**src/rtl/digitizer_pkg.sv**
```systemverilog
// Shared definitions for the digitizer acquisition core: register map,
// status bit positions and the acquisition FSM state encoding.
package digitizer_pkg;

  localparam logic [1:0] REG_CTRL  = 2'd0;
  localparam logic [1:0] REG_STAT  = 2'd1;
  localparam logic [1:0] REG_SIZE  = 2'd2;
  localparam logic [1:0] REG_COUNT = 2'd3;

  localparam int STAT_BUSY = 0;
  localparam int STAT_DONE = 1;
  localparam int STAT_OVF  = 2;

  typedef enum logic {
    IDLE = 1'b0,
    RUN  = 1'b1
  } state_t;

endpackage

```
**src/rtl/digitizer_axil_regs.sv**
```systemverilog
// AXI4-Lite slave and register file: SIZE storage, START pulse and
// write-one-to-clear strobes for the sticky status flags.
module digitizer_axil_regs
  import digitizer_pkg::*;
#(
  parameter logic [31:0] SIZE_RST = 32'd0
) (
  input  logic        clk,
  input  logic        resetn,
  input  logic [3:0]  s_axi_awaddr,
  input  logic        s_axi_awvalid,
  output logic        s_axi_awready,
  input  logic [31:0] s_axi_wdata,
  input  logic [3:0]  s_axi_wstrb,
  input  logic        s_axi_wvalid,
  output logic        s_axi_wready,
  output logic [1:0]  s_axi_bresp,
  output logic        s_axi_bvalid,
  input  logic        s_axi_bready,
  input  logic [3:0]  s_axi_araddr,
  input  logic        s_axi_arvalid,
  output logic        s_axi_arready,
  output logic [31:0] s_axi_rdata,
  output logic [1:0]  s_axi_rresp,
  output logic        s_axi_rvalid,
  input  logic        s_axi_rready,
  input  logic        busy,
  input  logic        done,
  input  logic        overflow,
  input  logic [31:0] count,
  output logic [31:0] size,
  output logic        start,
  output logic        clr_done,
  output logic        clr_ovf
);

  logic        wr_en;
  logic        rd_en;
  logic [31:0] rd_mux;
  logic        unused_addr_lsbs;

  // Handshake: a channel transfers on the edge where valid and ready are both high;
  // ready is only raised while the corresponding response slot is free.
  assign s_axi_awready = s_axi_awvalid && s_axi_wvalid && !s_axi_bvalid;
  assign s_axi_wready  = s_axi_awready;
  assign s_axi_arready = s_axi_arvalid && !s_axi_rvalid;
  assign wr_en         = s_axi_awready;
  assign rd_en         = s_axi_arready;
  assign s_axi_bresp   = 2'b00;
  assign s_axi_rresp   = 2'b00;
  assign unused_addr_lsbs = ^{s_axi_awaddr[1:0], s_axi_araddr[1:0]};

  assign start    = wr_en && (s_axi_awaddr[3:2] == REG_CTRL) && s_axi_wstrb[0] && s_axi_wdata[0];
  assign clr_done = wr_en && (s_axi_awaddr[3:2] == REG_STAT) && s_axi_wstrb[0] && s_axi_wdata[STAT_DONE];
  assign clr_ovf  = wr_en && (s_axi_awaddr[3:2] == REG_STAT) && s_axi_wstrb[0] && s_axi_wdata[STAT_OVF];

  always_comb begin
    rd_mux = '0;
    case (s_axi_araddr[3:2])
      REG_STAT: begin
        rd_mux[STAT_BUSY] = busy;
        rd_mux[STAT_DONE] = done;
        rd_mux[STAT_OVF]  = overflow;
      end
      REG_SIZE:  rd_mux = size;
      REG_COUNT: rd_mux = count;
      default:   rd_mux = '0;
    endcase
  end

  always_ff @(posedge clk or negedge resetn) begin
    if (!resetn) begin
      s_axi_bvalid <= 1'b0;
      s_axi_rvalid <= 1'b0;
      s_axi_rdata  <= '0;
      size         <= {SIZE_RST[31:2], 2'b00};
    end else begin
      if (s_axi_bvalid && s_axi_bready) s_axi_bvalid <= 1'b0;
      else if (wr_en)                   s_axi_bvalid <= 1'b1;

      if (rd_en) begin
        s_axi_rvalid <= 1'b1;
        s_axi_rdata  <= rd_mux;
      end else if (s_axi_rready) begin
        s_axi_rvalid <= 1'b0;
      end

      // Packets are whole 32-bit beats, so the byte count is kept word aligned.
      if (wr_en && (s_axi_awaddr[3:2] == REG_SIZE)) begin
        for (int b = 0; b < 4; b++) begin
          if (s_axi_wstrb[b]) size[8*b +: 8] <= s_axi_wdata[8*b +: 8];
        end
        size[1:0] <= 2'b00;
      end
    end
  end

endmodule

```
**src/rtl/digitizer_core.sv**
```systemverilog
// Digitizer acquisition core: packs pairs of ADC samples into 32-bit words
// and streams one fixed-size packet per START over AXI4-Stream.
module digitizer_core
  import digitizer_pkg::*;
#(
  parameter int          ADC_W    = 16,
  parameter logic [31:0] SIZE_RST = 32'd0
) (
  input  logic                   clk,
  input  logic                   resetn,
  input  logic [ADC_W-1:0]       adc_data,
  input  logic [3:0]             s_axi_awaddr,
  input  logic                   s_axi_awvalid,
  output logic                   s_axi_awready,
  input  logic [31:0]            s_axi_wdata,
  input  logic [3:0]             s_axi_wstrb,
  input  logic                   s_axi_wvalid,
  output logic                   s_axi_wready,
  output logic [1:0]             s_axi_bresp,
  output logic                   s_axi_bvalid,
  input  logic                   s_axi_bready,
  input  logic [3:0]             s_axi_araddr,
  input  logic                   s_axi_arvalid,
  output logic                   s_axi_arready,
  output logic [31:0]            s_axi_rdata,
  output logic [1:0]             s_axi_rresp,
  output logic                   s_axi_rvalid,
  input  logic                   s_axi_rready,
  output logic [2*ADC_W-1:0]     m_axis_tdata,
  output logic [2*ADC_W/8-1:0]   m_axis_tkeep,
  output logic                   m_axis_tvalid,
  output logic                   m_axis_tlast,
  input  logic                   m_axis_tready,
  output logic                   led,
  output state_t                 dbg_state
);

  state_t            state_q, state_d;
  logic              phase_q;
  logic [ADC_W-1:0]  low_q;
  logic [31:0]       beats_q, loaded_q, count_q;
  logic              done_q, ovf_q;
  logic [31:0]       size;
  logic              start, clr_done, clr_ovf;
  logic              go, finish, accept;

  digitizer_axil_regs #(.SIZE_RST(SIZE_RST)) u_regs (
    .clk           (clk),
    .resetn        (resetn),
    .s_axi_awaddr  (s_axi_awaddr),
    .s_axi_awvalid (s_axi_awvalid),
    .s_axi_awready (s_axi_awready),
    .s_axi_wdata   (s_axi_wdata),
    .s_axi_wstrb   (s_axi_wstrb),
    .s_axi_wvalid  (s_axi_wvalid),
    .s_axi_wready  (s_axi_wready),
    .s_axi_bresp   (s_axi_bresp),
    .s_axi_bvalid  (s_axi_bvalid),
    .s_axi_bready  (s_axi_bready),
    .s_axi_araddr  (s_axi_araddr),
    .s_axi_arvalid (s_axi_arvalid),
    .s_axi_arready (s_axi_arready),
    .s_axi_rdata   (s_axi_rdata),
    .s_axi_rresp   (s_axi_rresp),
    .s_axi_rvalid  (s_axi_rvalid),
    .s_axi_rready  (s_axi_rready),
    .busy          (led),
    .done          (done_q),
    .overflow      (ovf_q),
    .count         (count_q),
    .size          (size),
    .start         (start),
    .clr_done      (clr_done),
    .clr_ovf       (clr_ovf)
  );

  assign accept       = m_axis_tvalid && m_axis_tready;
  assign m_axis_tkeep = '1;
  assign led          = (state_q == RUN);
  assign dbg_state    = state_q;

  always_ff @(posedge clk or negedge resetn) begin
    if (!resetn) state_q <= IDLE;
    else         state_q <= state_d;
  end

  always_comb begin
    state_d = state_q;
    go      = 1'b0;
    finish  = 1'b0;
    case (state_q)
      IDLE: if (start && (size[31:2] != '0)) begin
        state_d = RUN;
        go      = 1'b1;
      end
      RUN: if (accept && m_axis_tlast) begin
        state_d = IDLE;
        finish  = 1'b1;
      end
      default: state_d = IDLE;
    endcase
  end

  always_ff @(posedge clk or negedge resetn) begin
    if (!resetn) begin
      phase_q       <= 1'b0;
      low_q         <= '0;
      beats_q       <= '0;
      loaded_q      <= '0;
      count_q       <= '0;
      done_q        <= 1'b0;
      ovf_q         <= 1'b0;
      m_axis_tdata  <= '0;
      m_axis_tvalid <= 1'b0;
      m_axis_tlast  <= 1'b0;
    end else begin
      if (clr_done) done_q <= 1'b0;
      if (clr_ovf)  ovf_q  <= 1'b0;
      if (go) begin
        phase_q  <= 1'b0;
        beats_q  <= size >> 2;
        loaded_q <= '0;
        count_q  <= '0;
        done_q   <= 1'b0;
        ovf_q    <= 1'b0;
      end else if (state_q == RUN) begin
        phase_q <= !phase_q;
        if (!phase_q) low_q <= adc_data;
        if (accept) count_q <= count_q + 32'd1;
        // Words completed after the last beat was loaded fall outside the packet.
        if (finish) begin
          m_axis_tvalid <= 1'b0;
          m_axis_tlast  <= 1'b0;
          done_q        <= 1'b1;
        end else if (phase_q && (loaded_q != beats_q)) begin
          if (!m_axis_tvalid || m_axis_tready) begin
            m_axis_tdata  <= {adc_data, low_q};
            m_axis_tlast  <= (loaded_q == beats_q - 32'd1);
            m_axis_tvalid <= 1'b1;
            loaded_q      <= loaded_q + 32'd1;
          end else begin
            ovf_q <= 1'b1;
          end
        end else if (accept) begin
          m_axis_tvalid <= 1'b0;
        end
      end
    end
  end

endmodule

```
**config.mk**
```make
export PLATFORM = ihp-sg13g2
export DESIGN_NAME = digitizer_core
export DESIGN_NICKNAME = d
export VERILOG_FILES = /design/src/rtl/digitizer_pkg.sv /design/src/rtl/digitizer_axil_regs.sv /design/src/rtl/digitizer_core.sv
export SDC_FILE = /design/constraint.sdc
export NUM_CORES = 1
export LEC_CHECK = 0
export ABC_AREA = 1
export BUFFER_PORTS_ARGS = -buffer_cell sg13g2_buf_2
export CORE_MARGIN = 20
export CORE_UTILIZATION = 57
export CTS_BUF_LIST = sg13g2_buf_16
export CTS_CLUSTER_SIZE = 5
export DETAILED_ROUTE_END_ITERATION = 6
export HOLD_SLACK_MARGIN = 0.12
export PLACE_DENSITY = 0.82
export SYNTH_ARGS = -nofsm -noshare
export SYNTH_HDL_FRONTEND = slang
export SYNTH_SLANG_ARGS = --single-unit
export TNS_END_PERCENT = 10
```
**constraint.sdc**
```tcl
create_clock -name clk -period 3.1 [get_ports clk]
set_input_delay 0.62 -clock clk [delete_from_list [all_inputs] [get_ports clk]]
set_output_delay 0.62 -clock clk [all_outputs]
set_load 0.01 [all_outputs]
```
* Yosys cells after proc, flatten, opt, wreduce, memory -nomap -nowiden
Cells that the tools add are included.
** Cells by class
- Add/sub/neg operators :: 3
- Eq/ne operators :: 9
- Mux-type cells :: 39
- Bitwise logic cells :: 4
- Reduce and logical (&&, ||, !) cells :: 42
** Operators by type and width (number)
- $mux W32 :: 8
- $add A32 B1 Y32 const B :: 2
- $pmux W29 S2 :: 1
- $eq A32 B32 Y1 :: 1
- $ne A32 B30 Y1 :: 1
- $sub A30 B1 Y31 const B :: 1
- $reduce_bool A30 Y1 :: 1
- $mux W1 :: 28
- $logic_and A1 B1 Y1 :: 16
- $reduce_bool A2 Y1 :: 8
- $reduce_and A4 Y1 :: 3
- $reduce_and A2 Y1 :: 5
- $pmux W3 S3 :: 1
- $eq A2 B2 Y1 const B :: 3
- $reduce_and A5 Y1 :: 1
- $eq A2 B1 Y1 const B :: 2
- $logic_not A1 Y1 :: 4
- $not A1 Y1 :: 4
- $ne A3 B2 Y1 const B :: 1
- $reduce_and A3 Y1 :: 1
- $reduce_bool A3 Y1 :: 1
- $logic_not A2 Y1 :: 1
- $ne A2 B2 Y1 const B :: 1
- $pmux W1 S2 :: 1
- $logic_or A1 B1 Y1 :: 1
** Storage, ports and cells
- Register bits :: 212
- Output and inout port bits :: 81

* Logic depth before layout (Yosys ltp)
Gate-level depths: netlist of the first run.
- Depth after elaboration :: 11
- Depth in mapped cells :: 25

* Cells and area by module
A second synthesis of the first run with hierarchy kept.
** Unflattened totals
- Cells, all modules :: 1193
- Area, all modules :: 18811.7 µm²
** By module, submodules not included
- digitizer_core :: times used 1, cells each 847, area an instance 13344.9 µm², seq. area each 7250.3 µm²
- digitizer_axil_regs :: times used 1, cells each 346, area an instance 5466.8 µm², seq. area each 3135.3 µm²

* Worst setup path after synthesis of the first run
No wires, ideal clock.
- Kind :: input -> register
- Start point :: input port s_axi_wvalid
- End point :: register loaded_q[31]
- Setup time :: 0.119 ns
- Arrival :: 2.588 ns
- Data required time :: 2.981 ns
- Path slack :: 0.393 ns
- Stages :: 20
- Path buffers :: 2
- Path through :: nand3_1 inv_4 nand4_1 nor2_1 buf_2 nor2_2 nor2b_2 nand2_1 buf_4 nor3_2 nand4_1 nor3_2 nand4_1 nor3_2 nand4_1 nor3_2 nand3_1 nand2_1 nand2_1 nor2b_2
** On the way
- Longest elaborated chain between the ends :: 10
- Elaborated cells between the ends (all ways) :: 14
- Classes of those cells :: 1 x eq/ne; 3 x mux; 10 x reduce/logical
** RTL lines
- start, declared :: RTL line digitizer_core.sv:17 : input logic s_axi_wvalid,
- $logic_and A1 B1 Y1 (*) (2 in series) :: RTL line digitizer_axil_regs.sv:44 : assign s_axi_awready = s_axi_awvalid && s_axi_wvalid && !s_axi_bvalid;
- via s_axi_awready :: RTL line digitizer_core.sv:14 : output logic s_axi_awready,
- $logic_and A1 B1 Y1 (*) (3 in series) :: RTL line digitizer_axil_regs.sv:53 : assign start = wr_en && (s_axi_awaddr[3:2] == REG_CTRL) && s_axi_wstrb[0] && s_axi_wdata[0];
- $logic_and A1 B1 Y1 (*) :: RTL line digitizer_core.sv:92 : IDLE: if (start && (size[31:2] != '0)) begin
- $mux W1 (*) :: RTL line digitizer_core.sv:92
- $mux W1 (*) :: RTL line digitizer_core.sv:91 : case (state_q)
- $ne A2 B2 Y1 (no line) or $reduce_bool A2 Y1 (tied branches)
- $reduce_and A4 Y1 (no line)
- end signal, assigned :: RTL line digitizer_core.sv:140 : loaded_q <= loaded_q + 32'd1;
- end, declared :: RTL line digitizer_core.sv:41 : logic [31:0] beats_q, loaded_q, count_q;
The timed path passes the listed nets; every way through them passes the cells marked *.
A chain may end at the register's enable or synchronous reset.

* Worst setup path in the final report of the first run
- Start point :: input port m_axis_tready
- End point :: register count_q[31]
** On the way
- Longest elaborated chain between the ends :: 3
** RTL lines
- start, declared :: RTL line digitizer_core.sv:33 : input logic m_axis_tready,
- $logic_and A1 B1 Y1 :: RTL line digitizer_core.sv:77 : assign accept = m_axis_tvalid && m_axis_tready;
- $reduce_bool A2 Y1 (no line)
- $reduce_and A2 Y1 (no line)
- end signal, assigned :: RTL line digitizer_core.sv:129 : if (accept) count_q <= count_q + 32'd1;
- end, declared :: RTL line digitizer_core.sv:41
No other way between the ends.

==> results of run 1 <==
## placed cells by master, fill, tap and decap left out, drive strengths merged
cell    synthesis  layout
a21oi          72      72
a221oi          1       1
a22oi          33      33
and3            3       3
buf            54     301
dfrbpq        212     212
inv           146     147
mux2           22      22
nand2         134     134
nand2b          4       4
nand3          19      19
nand4          21      21
nor2          184     184
nor2b          14      14
nor3           79      79
nor4            2       2
o21ai          66      66
or4             1       1
tiehi           1       4
tielo           1       4
xnor2          37      37
xor2           10      10
## kinds of logic (layout without fill, tap and decap cells)
logic type | count (synthesis) | after routing | synth area share
compound gates | 172 | 172 | 0.0895
xor+xnor | 47 | 47 | 0.0376
buf+inv | 200 | 448 | 0.0669
flops | 212 | 212 | 0.572
mux | 22 | 22 | 0.0221
other cells | 2 | 8 | 0.000800
simple gates | 461 | 461 | 0.211
## cell type report
class | count | area share
Tie cell | 8 | 0.00259
Timing Repair Buffer | 244 | 0.0905
Clock inverter | 1 | 0.000486
Inverter | 146 | 0.0360
Clock buffer | 57 | 0.115
Multi-Input combinational cell | 702 | 0.292
Sequential cell | 212 | 0.464
## worst reg2reg max path: cells and delay by family (launching register included)
kind                   cells  stage delay [ns]
flip-flops                 1             0.21
buffers and inverters      2             0.22
AND/OR/NAND/NOR           21             2.25
AO/OA/AOI/OAI              1             0.08
## worst paths after layout
kind / start / to / slack (ns) / depth (start not counted)
worst max-delay path: m_axis_tready / count_q[31] / 0.20 / 20
worst min register to register: low_q[10] / low_q[10] / 0.28 / 2
worst min-delay path: low_q[10] / low_q[10] / 0.28 / 2
worst max register to register: beats_q[0] / m_axis_tlast / 0.22 / 24
max in group asynchronous: resetn / count_q[27] / 1.61 / 5
min in group asynchronous: resetn / beats_q[21] / 0.62 / 1
## per-layer routing
metal / vias to the layer above / wire length [um] / GRT usage
Metal1: 4286 / - / -
Metal5: - / 32 / 0
Metal2: 3938 / 20100 / 0.272
Metal3: 277 / 15100 / 0.148
Metal4: 4 / 1940 / 0.00443
## state kept, by name, summed over array words and instances, names as in the netlist
register,flops
ovf_q,1
u_regs.s_axi_rvalid,1
low_q,16
m_axis_tvalid,1
u_regs.s_axi_rdata,32
count_q,32
dbg_state,1
u_regs.size,30
m_axis_tdata,32
phase_q,1
m_axis_tlast,1
done_q,1
loaded_q,32
u_regs.s_axi_bvalid,1
beats_q,30
## stage by stage
| stage | setup TNS [ns] | instance area (um^2) |
|---|---|---|
| finish | 0 | 22400 |
| global route | -0.0271 | 22400 |
| CTS | 0 | 22400 |
| detailed placement | 0 | 19800 |
| global placement | 0 | 19800 |
| floorplan | 0 | 18200 |
## where the power goes
| part | internal (W) | total (W) | switching, W |
|---|---|---|---|
| Sequential | 0.00455 | 0.00484 | 0.000291 |
| Combinational | 0.000543 | 0.00126 | 0.000715 |
| Clock | 0.00267 | 0.00366 | 0.000995 |
## repair_timing
action / CTS / global route
gates resized for setup: 0 / 1
hold buffers: 0 / 0
setup buffers: 0 / 6
setup endpoints to repair: 0 / 2
==> summary.txt, run 1 <==
Cells and area
  – Multi-input gate area: 6530 um^2
  – Final net count: 1434
  – # diodes: 0
  – Fillcell total: 1254
  – Register Area: 10400 um^2
  – Finished Core Util: 0.724
  – Ratio of cells with drive above 1 in the final layout: 0.172
  – Finished Layout Cells: 1370
  – Area Growth Syn to Fin: 23.5%

GRT
  – Total global routing overflow: 0
  – Gr usage total: 0.102
  – Initial antenna violation count: 0
  – Vias in the first global route: 8319
  – First-pass GRT wire length: 57500 um
  – Largest net degree at the start of global routing: 9

Synth
  – Sequential area share after synthesis: 0.572
  – Synth Warn #: 1
  – Synth Cell Area: 18100 um^2
  – Synth top cells by count: dfrbpq_1 (212), nor2_1 (177), inv_1 (142)
  – Share of the synthesized area in the top cell type: 0.572
  – Synthesis-stage register bit count: 212
  – Post-Syn Instances: 1116
  – Avg Inst Size Synth: 16.3 um^2
  – Largest area contributor in the netlist: dfrbpq_1
  – Synth top area cells: dfrbpq_1 (57%), nor2_1 (7.1%), nand2_1 (5.2%)
  – Post-synth top flop: dfrbpq_1
  – Cell variety after synth: 31
  – Count leader, synth: dfrbpq_1

Power and ir drop
  – Power, Total: 0.00976 W
  – P_leak: 727 nW
  – Maximum vdd ir drop: 12.3 mV
  – PwrDens: 435 nW/um^2

Timing
  – Fin. Hold Viols: 0
  – Final Skew: 0.00620 ns
  – Hold slack: 0.284 ns
  – Max-slew headroom: 0.776
  – Final setup margin: 0.201 ns
  – Tightest Pin Transition: 0.561 ns
  – Final Max Tran Viols: 0
  – Max-fanout violation count: 0
  – Minimum clock period: 2.90 ns
  – Final cycle utilization of the critical path: 0.935
  – Max frequency: 345 MHz
  – Final setup viols: 0

Die
  – Die Y: 218 um
  – Die X: 218 um
  – Initial Util: 0.586
  – Die Area: 47700 um^2
  – Site Rows: 46
  – CORE AREA: 31000 um^2
  – Tap cells: 0
  – IO Pins: 149

Critical path
  – Nature of the critical path startpoint: input port
  – Crit end category: register
  – Critical-path cell list: buf_2 > nand2_1 > nor2_2 > inv_2 > nor2_2 > nand3_1 > nor3_2 > nand2_1 > nor2b_2 > nand2_2 > nor2b_2 > nand2_1 > nor2b_2 > nand3_1 > nor3_2 > nand4_1 > nor3_2 > nand3_1 > xnor2_1 > nor2_1
  – Largest stage delay on the critical path: 0.22 ns
  – Required time of the worst setup path: 3.23 ns
  – Worst Path Arrival: 3.03 ns
  – CP bufs+invs: 2
  – Critical path's top delay family: simple AND/OR/NAND/NOR gates
  – Crit-path max FO: 4
  – Worst path slowest cell: nand4_1
  – CP Class: in -> reg

Routing
  – DR pass1 iterations: 5
  – Remaining antenna violation count: 0
  – 1st-iter DRT viols: 470
  – Vias per cell: 6.21
  – Detailed-route DRC error count: 0
  – Routed wire per std cell: 27.2 um
  – Via count: 8505
  – DRT Wirelength: 37300 um

CTS
  – CTS Root Cell: buf_16
  – CTS clock-pin slew for the worst setup and hold paths: 0.02 ns
  – Clock Latency Late Sink: 0.26 ns
  – H-tree Lvls: 3
  – Clock sink count: 212
  – CTS tree: built
  – Max clock buf depth: 3
  – Num CTS Buffers: 52

Placement
  – Post-DP HPWL: 27800 um
  – Gp weighted congestion: 0.527
  – Dpl cells: 1306
  – Pre-CTS WS: 0.00624 ns
  – PortBufs: 136

Min path
  – Worst Hold Class: reg -> reg

Run status
  – Status: finished clean

Flow run
  – Maxcap violations: 0
(Power assumes the default switching activity.)
==> run 2: changes to the inputs <==
--- a/config.mk
+++ b/config.mk
@@ -8,12 +8,12 @@
 export ABC_AREA = 1
 export BUFFER_PORTS_ARGS = -buffer_cell sg13g2_buf_2
 export CORE_MARGIN = 20
-export CORE_UTILIZATION = 57
+export CORE_UTILIZATION = 61
 export CTS_BUF_LIST = sg13g2_buf_16
 export CTS_CLUSTER_SIZE = 5
 export DETAILED_ROUTE_END_ITERATION = 6
 export HOLD_SLACK_MARGIN = 0.12
-export PLACE_DENSITY = 0.82
+export PLACE_DENSITY = 0.87
 export SYNTH_ARGS = -nofsm -noshare
 export SYNTH_HDL_FRONTEND = slang
 export SYNTH_SLANG_ARGS = --single-unit
==> constraint.sdc (replaced) <==
create_clock -name clk -period 3.4 [get_ports clk]
set_input_delay 0.68 -clock clk [delete_from_list [all_inputs] [get_ports clk]]
set_output_delay 0.68 -clock clk [all_outputs]
set_load 0.01 [all_outputs]
==> summary.txt, run 2 (synthesis gave the netlist of run 1 again) <==
GRT
  – Initial antenna violation count: 0 (unchanged)
  – Total global routing overflow: 0 (unchanged)
  – Largest net degree at the start of global routing: 9 (unchanged)
  – Vias in the first global route: 8743 (+5.1%)
  – First-pass GRT wire length: 63000 um (+9.5%)
  – Gr usage total: 0.121 (+0.0183)

Power and ir drop
  – P_leak: 600 nW (-18%)
  – P_int: 0.00707 W (-8.8%)
  – NetSw: 0.00190 W (-5.2%)
  – PwrDens: 402 nW/um^2 (-7.7%)
  – Sequential power share: 0.494 (-0.002)
  – Power, Total: 0.00897 W (-8.1%)
  – Clock power share: 0.374 (about the same)
  – Gate power share: 0.132 (+0.003)
  – Maximum vdd ir drop: 5.20 mV (-58%)
  – Sw frac: 0.212 (+0.00652)

Die
  – Die Area: 45100 um^2 (-5.4%)
  – IO Pins: 149 (unchanged)
  – Tap cells: 0 (unchanged)
  – Die X: 212 um (-2.7%)
  – Initial Util: 0.635 (+0.0489)
  – CORE AREA: 28600 um^2 (-7.7%)
  – Die Y: 212 um (-2.7%)
  – Site Rows: 44 (-4.3%)

Timing
  – Tightest Pin Transition: 0.403 ns (-0.158 ns)
  – Max-fanout violation count: 0 (unchanged)
  – Final cycle utilization of the critical path: 0.946
  – Setup_tns: 0 ns (unchanged)
  – Final setup margin: 0.185 ns (-0.0161 ns)
  – Final Skew: 0.00675 ns (+0.000547 ns)
  – Max-slew headroom: 0.839 (+0.0628)
  – Max frequency: 311 MHz
  – Unrepaired setup endpoints after global routing: no
  – Fin. Hold Viols: 0 (unchanged)
  – Minimum clock period: 3.22 ns
  – Final setup viols: 0 (unchanged)
  – Final Max Tran Viols: 0 (unchanged)

Critical path
  – Largest stage delay on the critical path: 0.32 ns (+0.10 ns)
  – Critical-path cell list: nor2_2 > nand2_2 > nor3_2 > nand2_2 > nor3_2 > nand2_2 > nor2_2 > nand3_1 > nor2_2 > nand2_2 > nor2_2 > nand4_1 > nor3_2 > nand4_1 > nor3_2 > nand4_1 > nor2_1 > nand2_1 > nand2_1 > nand3_1 > nand2_1
  – Critical path's top delay family: simple AND/OR/NAND/NOR gates
  – Required time of the worst setup path: 3.55 ns (+0.32 ns)
  – Crit end category: register
  – Worst reg2reg path startpoint: beats_q[0]
  – CP Class: reg -> reg
  – CP bufs+invs: 0 (-2)
  – Crit-path max FO: 5 (+1)
  – Worst Path Arrival: 3.36 ns (+0.33 ns)
  – Setup slack, reg-to-reg: 0.18 ns (-0.04 ns)
  – Nature of the critical path startpoint: register
  – RR Endpoint: m_axis_tlast
  – Cells on worst reg2reg path: 21 (-13%)
  – Crit path launch: beats_q[0]
  – Worst path slowest cell: nand4_1

Routing
  – Top layer in use: Metal4
  – DR pass1 iterations: 4 (-1)
  – DRT Wirelength: 41200 um (+10%)
  – Remaining antenna violation count: 0 (unchanged)
  – Vias per cell: 6.60 (+6.4%)
  – 1st-iter DRT viols: 686 (+46%)
  – Routed Metal2 length: 21600 um (+7.4%)
  – Routed wire per std cell: 30.3 um (+12%)
  – Metal4 WL: 3170 um (+63%)
  – Metal3 wire len: 16400 um (+8.1%)
  – Detailed-route DRC error count: 0 (unchanged)
  – Via count: 8960 (+5.3%)

Run status
  – Status: finished clean

CTS
  – CTS clock-pin slew for the worst setup and hold paths: 0.02 ns (about the same)
  – Clock sink count: 212 (unchanged)
  – Post-cts gate resize count: 0 (unchanged)
  – Num CTS Buffers: 52 (unchanged)
  – CTS tree: built
  – Post CTS Setup Buffer Count: 0 (unchanged)
  – Max clock buf depth: 3 (unchanged)
  – CTS Root Cell: buf_16
  – Clock Latency Late Sink: 0.26 ns (about the same)
  – Hold-fix buffers, CTS: 0 (unchanged)
  – H-tree Lvls: 3 (unchanged)

Placement
  – Area after DPL: 19700 um^2 (-0.27%)
  – Gp weighted congestion: 0.557 (+5.6%)
  – PortBufs: 136 (unchanged)
  – Pre-CTS WS: 0.0900 ns (+0.0838 ns)
  – Post-DP HPWL: 28200 um (+1.4%)

Cells and area
  – Most common cell after layout, fill and taps aside: dfrbpq_1
  – Register Area: 10400 um^2 (unchanged)
  – Commonest non-fill, non-tap cells in the layout: dfrbpq_1 (212), nor2_1 (176), inv_1 (142)
  – Ratio of cells with drive above 1 in the final layout: 0.171 (-0.000567)
  – Final instance area: 22300 um^2 (-0.45%)
  – Area Growth Syn to Fin: 22.9%
  – Final net count: 1421 (-0.91%)
  – Multi-input gate area: 6530 um^2 (unchanged)
  – # diodes: 0 (unchanged)
  – Fillcell total: 987 (-21%)

Min path
  – Hold_sp: m_axis_tdata[26]
  – Worst Hold Class: reg -> reg
  – Hold depth: 2 (unchanged)
  – WHS Endpoint: m_axis_tdata[26]

Flow run
  – Maxcap violations: 0 (unchanged)
run 2: worst max path at each step:
stage | endpoint | slack, ns | depth (start not counted)
floorplan | loaded_q[31] | 0.63 | 20
global placement | loaded_q[31] | 0.25 | 20
detailed placement | loaded_q[31] | 0.09 | 20
CTS | loaded_q[31] | 0.30 | 20
global route | m_axis_tlast | 0.03 | 20
finish | m_axis_tlast | 0.18 | 21
run 2: power groups by stage:
stage | logic, W | registers, W | clock network [W]
2_1_floorplan | 0.000608 | 0.00440 | 0
3_3_place_gp | 0.00107 | 0.00441 | 0
3_5_place_dp | 0.00111 | 0.00443 | 0
4_1_cts | 0.00118 | 0.00443 | 0.00335
5_1_grt | 0.00129 | 0.00448 | 0.00345
6_report | 0.00118 | 0.00443 | 0.00335
run 2: metal layers:
layer | GRT usage | vias to the layer above
Metal4 | 0.0103 | 0
Metal2 | 0.321 | 4206
Metal3 | 0.171 | 479
Metal1 | - | 4275
Metal5 | 0 | -
run 2: metrics by stage:
| step | hold WS, ns | utilization | instances |
|---|---|---|---|
| after floorplan | 0.268 | - | 1122 |
| after global placement | 0.277 | 0.689 | 1299 |
| after detailed placement | 0.282 | 0.689 | 1299 |
| after CTS | 0.288 | 0.780 | 1357 |
| after global routing | 0.303 | 0.780 | 1357 |
| final | 0.287 | 0.780 | 1357 |
run 2: final cells by class:
| type | instances | share of cell area |
|---|---|---|
| Multi-Input combinational cell | 702 | 0.293 |
| Timing Repair Buffer | 231 | 0.0864 |
| Sequential cell | 212 | 0.466 |
| Inverter | 146 | 0.0361 |
| Tie cell | 8 | 0.00260 |
| Clock buffer | 57 | 0.116 |
| Clock inverter | 1 | 0.000488 |
run 2: worst reg2reg max path: cells and delay by family (launching register included):
family        cells  stage delay (ns)
simple gates     21             2.88
flops             1             0.21
==> run 3: changes to the inputs <==
--- a/config.mk
+++ b/config.mk
@@ -14,6 +14,7 @@
 export DETAILED_ROUTE_END_ITERATION = 6
 export HOLD_SLACK_MARGIN = 0.12
 export PLACE_DENSITY = 0.87
+export SETUP_SLACK_MARGIN = 0.5
 export SYNTH_ARGS = -nofsm -noshare
 export SYNTH_HDL_FRONTEND = slang
 export SYNTH_SLANG_ARGS = --single-unit
==> summary.txt, run 3 (synthesis gave the netlist of run 1 again) <==
Run status
  – Status: finished clean

Timing
  – Final Max Tran Viols: 0 (unchanged)
  – Tightest Pin Transition: 0.382 ns (-0.0206 ns)
  – Final setup viols: 0 (unchanged)
  – Final Skew: 0.00698 ns (+0.000230 ns)
  – Setup_tns: 0 ns (unchanged)
  – Max-fanout violation count: 0 (unchanged)
  – Fin. Hold Viols: 0 (unchanged)
  – Max frequency: 313 MHz (+0.72%)
  – Minimum clock period: 3.19 ns (-0.0229 ns)
  – Final cycle utilization of the critical path: 0.939 (-0.00674)
  – Unrepaired setup endpoints after global routing: yes
  – Max-slew headroom: 0.848 (+0.00823)

Routing
  – Detailed-route DRC error count: 0 (unchanged)
  – Vias per cell: 6.80 (+3.0%)
  – DRT Wirelength: 45700 um (+11%)
  – Routed wire per std cell: 32.3 um (+6.6%)
  – Via count: 9609 (+7.2%)
  – DR pass1 iterations: 4 (unchanged)
  – Remaining antenna violation count: 0 (unchanged)
  – 1st-iter DRT viols: 889 (+30%)

Placement
  – Post-DP HPWL: 28200 um (unchanged)
  – Gp weighted congestion: 0.557 (unchanged)
  – PortBufs: 136 (unchanged)

Power and ir drop
  – Maximum vdd ir drop: 3.74 mV (-28%)
  – Clock power share: 0.373 (about the same)
  – Gate power share: 0.134 (+0.002)
  – NetSw: 0.00194 W (+2.2%)
  – Sw frac: 0.215 (+0.00350)
  – PwrDens: 395 nW/um^2 (-1.7%)
  – Sequential power share: 0.493 (about the same)
  – P_int: 0.00708 W (+0.10%)
  – P_leak: 588 nW (-1.9%)

GRT
  – Largest net degree at the start of global routing: 9 (unchanged)
  – Vias in the first global route: 8756 (+0.15%)
  – Total global routing overflow: 0 (unchanged)
  – Gr usage total: 0.121 (+0.000474)
  – Initial antenna violation count: 0 (unchanged)
  – First-pass GRT wire length: 63300 um (+0.36%)

Cells and area
  – Ratio of cells with drive above 1 in the final layout: 0.171 (-0.000406)
  – # diodes: 0 (unchanged)
  – Most common cell after layout, fill and taps aside: dfrbpq_1
  – Finished Core Util: 0.798 (+0.0180)
  – Area Growth Syn to Fin: 25.8%
  – Final net count: 1477 (+3.9%)
  – Commonest non-fill, non-tap cells in the layout: dfrbpq_1 (212), nor2_1 (174), buf_1 (147)

Min path
  – Hold depth: 2 (unchanged)
  – Worst Hold Class: reg -> reg
  – Hold_sp: m_axis_tdata[19]

Critical path
  – Cells on worst reg2reg path: 22 (+4.8%)
  – Worst Path Arrival: 3.31 ns (-0.05 ns)
  – Crit end category: register
  – Required time of the worst setup path: 3.52 ns (-0.03 ns)
  – Worst reg2reg path startpoint: beats_q[0]
  – Crit path launch: s_axi_awvalid
  – Crit-path max FO: 4 (-1)
  – Nature of the critical path startpoint: input port
  – CP Class: in -> reg

Die
  – Initial Util: 0.635 (unchanged)
  – Tap cells: 0 (unchanged)
  – Die X: 212 um (unchanged)
  – IO Pins: 149 (unchanged)
  – Die Area: 45100 um^2 (unchanged)
  – Die Y: 212 um (unchanged)
  – Site Rows: 44 (unchanged)
  – CORE AREA: 28600 um^2 (unchanged)

CTS
  – CTS Root Cell: buf_16
  – CTS tree: built
  – CTS clock-pin slew for the worst setup and hold paths: 0.02 ns (about the same)
  – Hold-fix buffers, CTS: 0 (unchanged)
  – Clock Latency Late Sink: 0.26 ns (about the same)
  – H-tree Lvls: 3 (unchanged)
  – Clock sink count: 212 (unchanged)
  – Max clock buf depth: 3 (unchanged)
  – Num CTS Buffers: 52 (unchanged)

Flow run
  – Maxcap violations: 0 (unchanged)
-- run 3: final timing paths --
check / slack [ns] / endpoint
hold reg to reg: 0.29 / m_axis_tdata[19]
setup / recovery: 0.21 / loaded_q[23]
setup reg to reg: 0.38 / m_axis_tlast
max in group asynchronous: 1.83 / m_axis_tdata[4]
min in group asynchronous: 0.67 / u_regs.s_axi_rdata[15]
hold / removal: 0.29 / m_axis_tdata[19]
-- run 3: metal layers --
layer	up-vias	routed length, um	track usage
Metal5	-	50	0
Metal4	13	5190	0.0112
Metal3	686	17800	0.171
Metal2	4515	22700	0.322
Metal1	4395	-	-
-- run 3: critical path: stages --
cell and delay, ns:
buf_16 0.05, nand3_1 0.18, inv_4 0.07, nand4_1 0.14, nor2_2 0.17, nor2_2 0.08
nor2b_2 0.08, nand2_2 0.09, nor3_2 0.15, nand4_1 0.21, nor3_2 0.22, nand4_1 0.17
buf_2 0.13, buf_1 0.07, buf_1 0.07, buf_1 0.06, buf_1 0.07, buf_1 0.08
buf_1 0.07, buf_1 0.07, buf_1 0.07, buf_1 0.07, nor2_1 0.11, nor2_1 0.06
nor3_1 0.10
-- run 3: cell type report --
cell class                      instances  area [um^2]
Clock buffer                           57         2590
Clock inverter                          1         10.9
Fill cell                             897         5760
Inverter                              146          806
Multi-Input combinational cell        702         6560
Sequential cell                       212        10400
Tie cell                                8         58.1
Timing Repair Buffer                  287         2410
-- run 3: power by group through the flow --
stage | logic, W | registers (W) | clock network, W
2_1_floorplan | 0.000608 | 0.00440 | 0
3_3_place_gp | 0.00107 | 0.00441 | 0
3_5_place_dp | 0.00111 | 0.00443 | 0
4_1_cts | 0.00118 | 0.00443 | 0.00335
5_1_grt | 0.00132 | 0.00448 | 0.00346
6_report | 0.00121 | 0.00444 | 0.00336
-- run 3: what timing repair did --
action / CTS / global route
pin swaps: 2 / 25
gates resized for setup: 1 / 11
cloned: 0 / 0
setup buffers: 3 / 53
endpoints found under the setup margin: 6 / 11
-- run 3: stage by stage --
step | hold slack (ns) | instances | total power (W) | setup slack, ns | instance area, um^2
2_1_floorplan | 0.268 | 1122 | 0.00501 | 0.633 | 18200
3_3_place_gp | 0.277 | 1299 | 0.00548 | 0.250 | 19700
3_5_place_dp | 0.282 | 1299 | 0.00554 | 0.0900 | 19700
4_1_cts | 0.288 | 1360 | 0.00896 | 0.441 | 22300
5_1_grt | 0.303 | 1413 | 0.00926 | 0.0924 | 22800
6_report | 0.285 | 1413 | 0.00902 | 0.208 | 22800
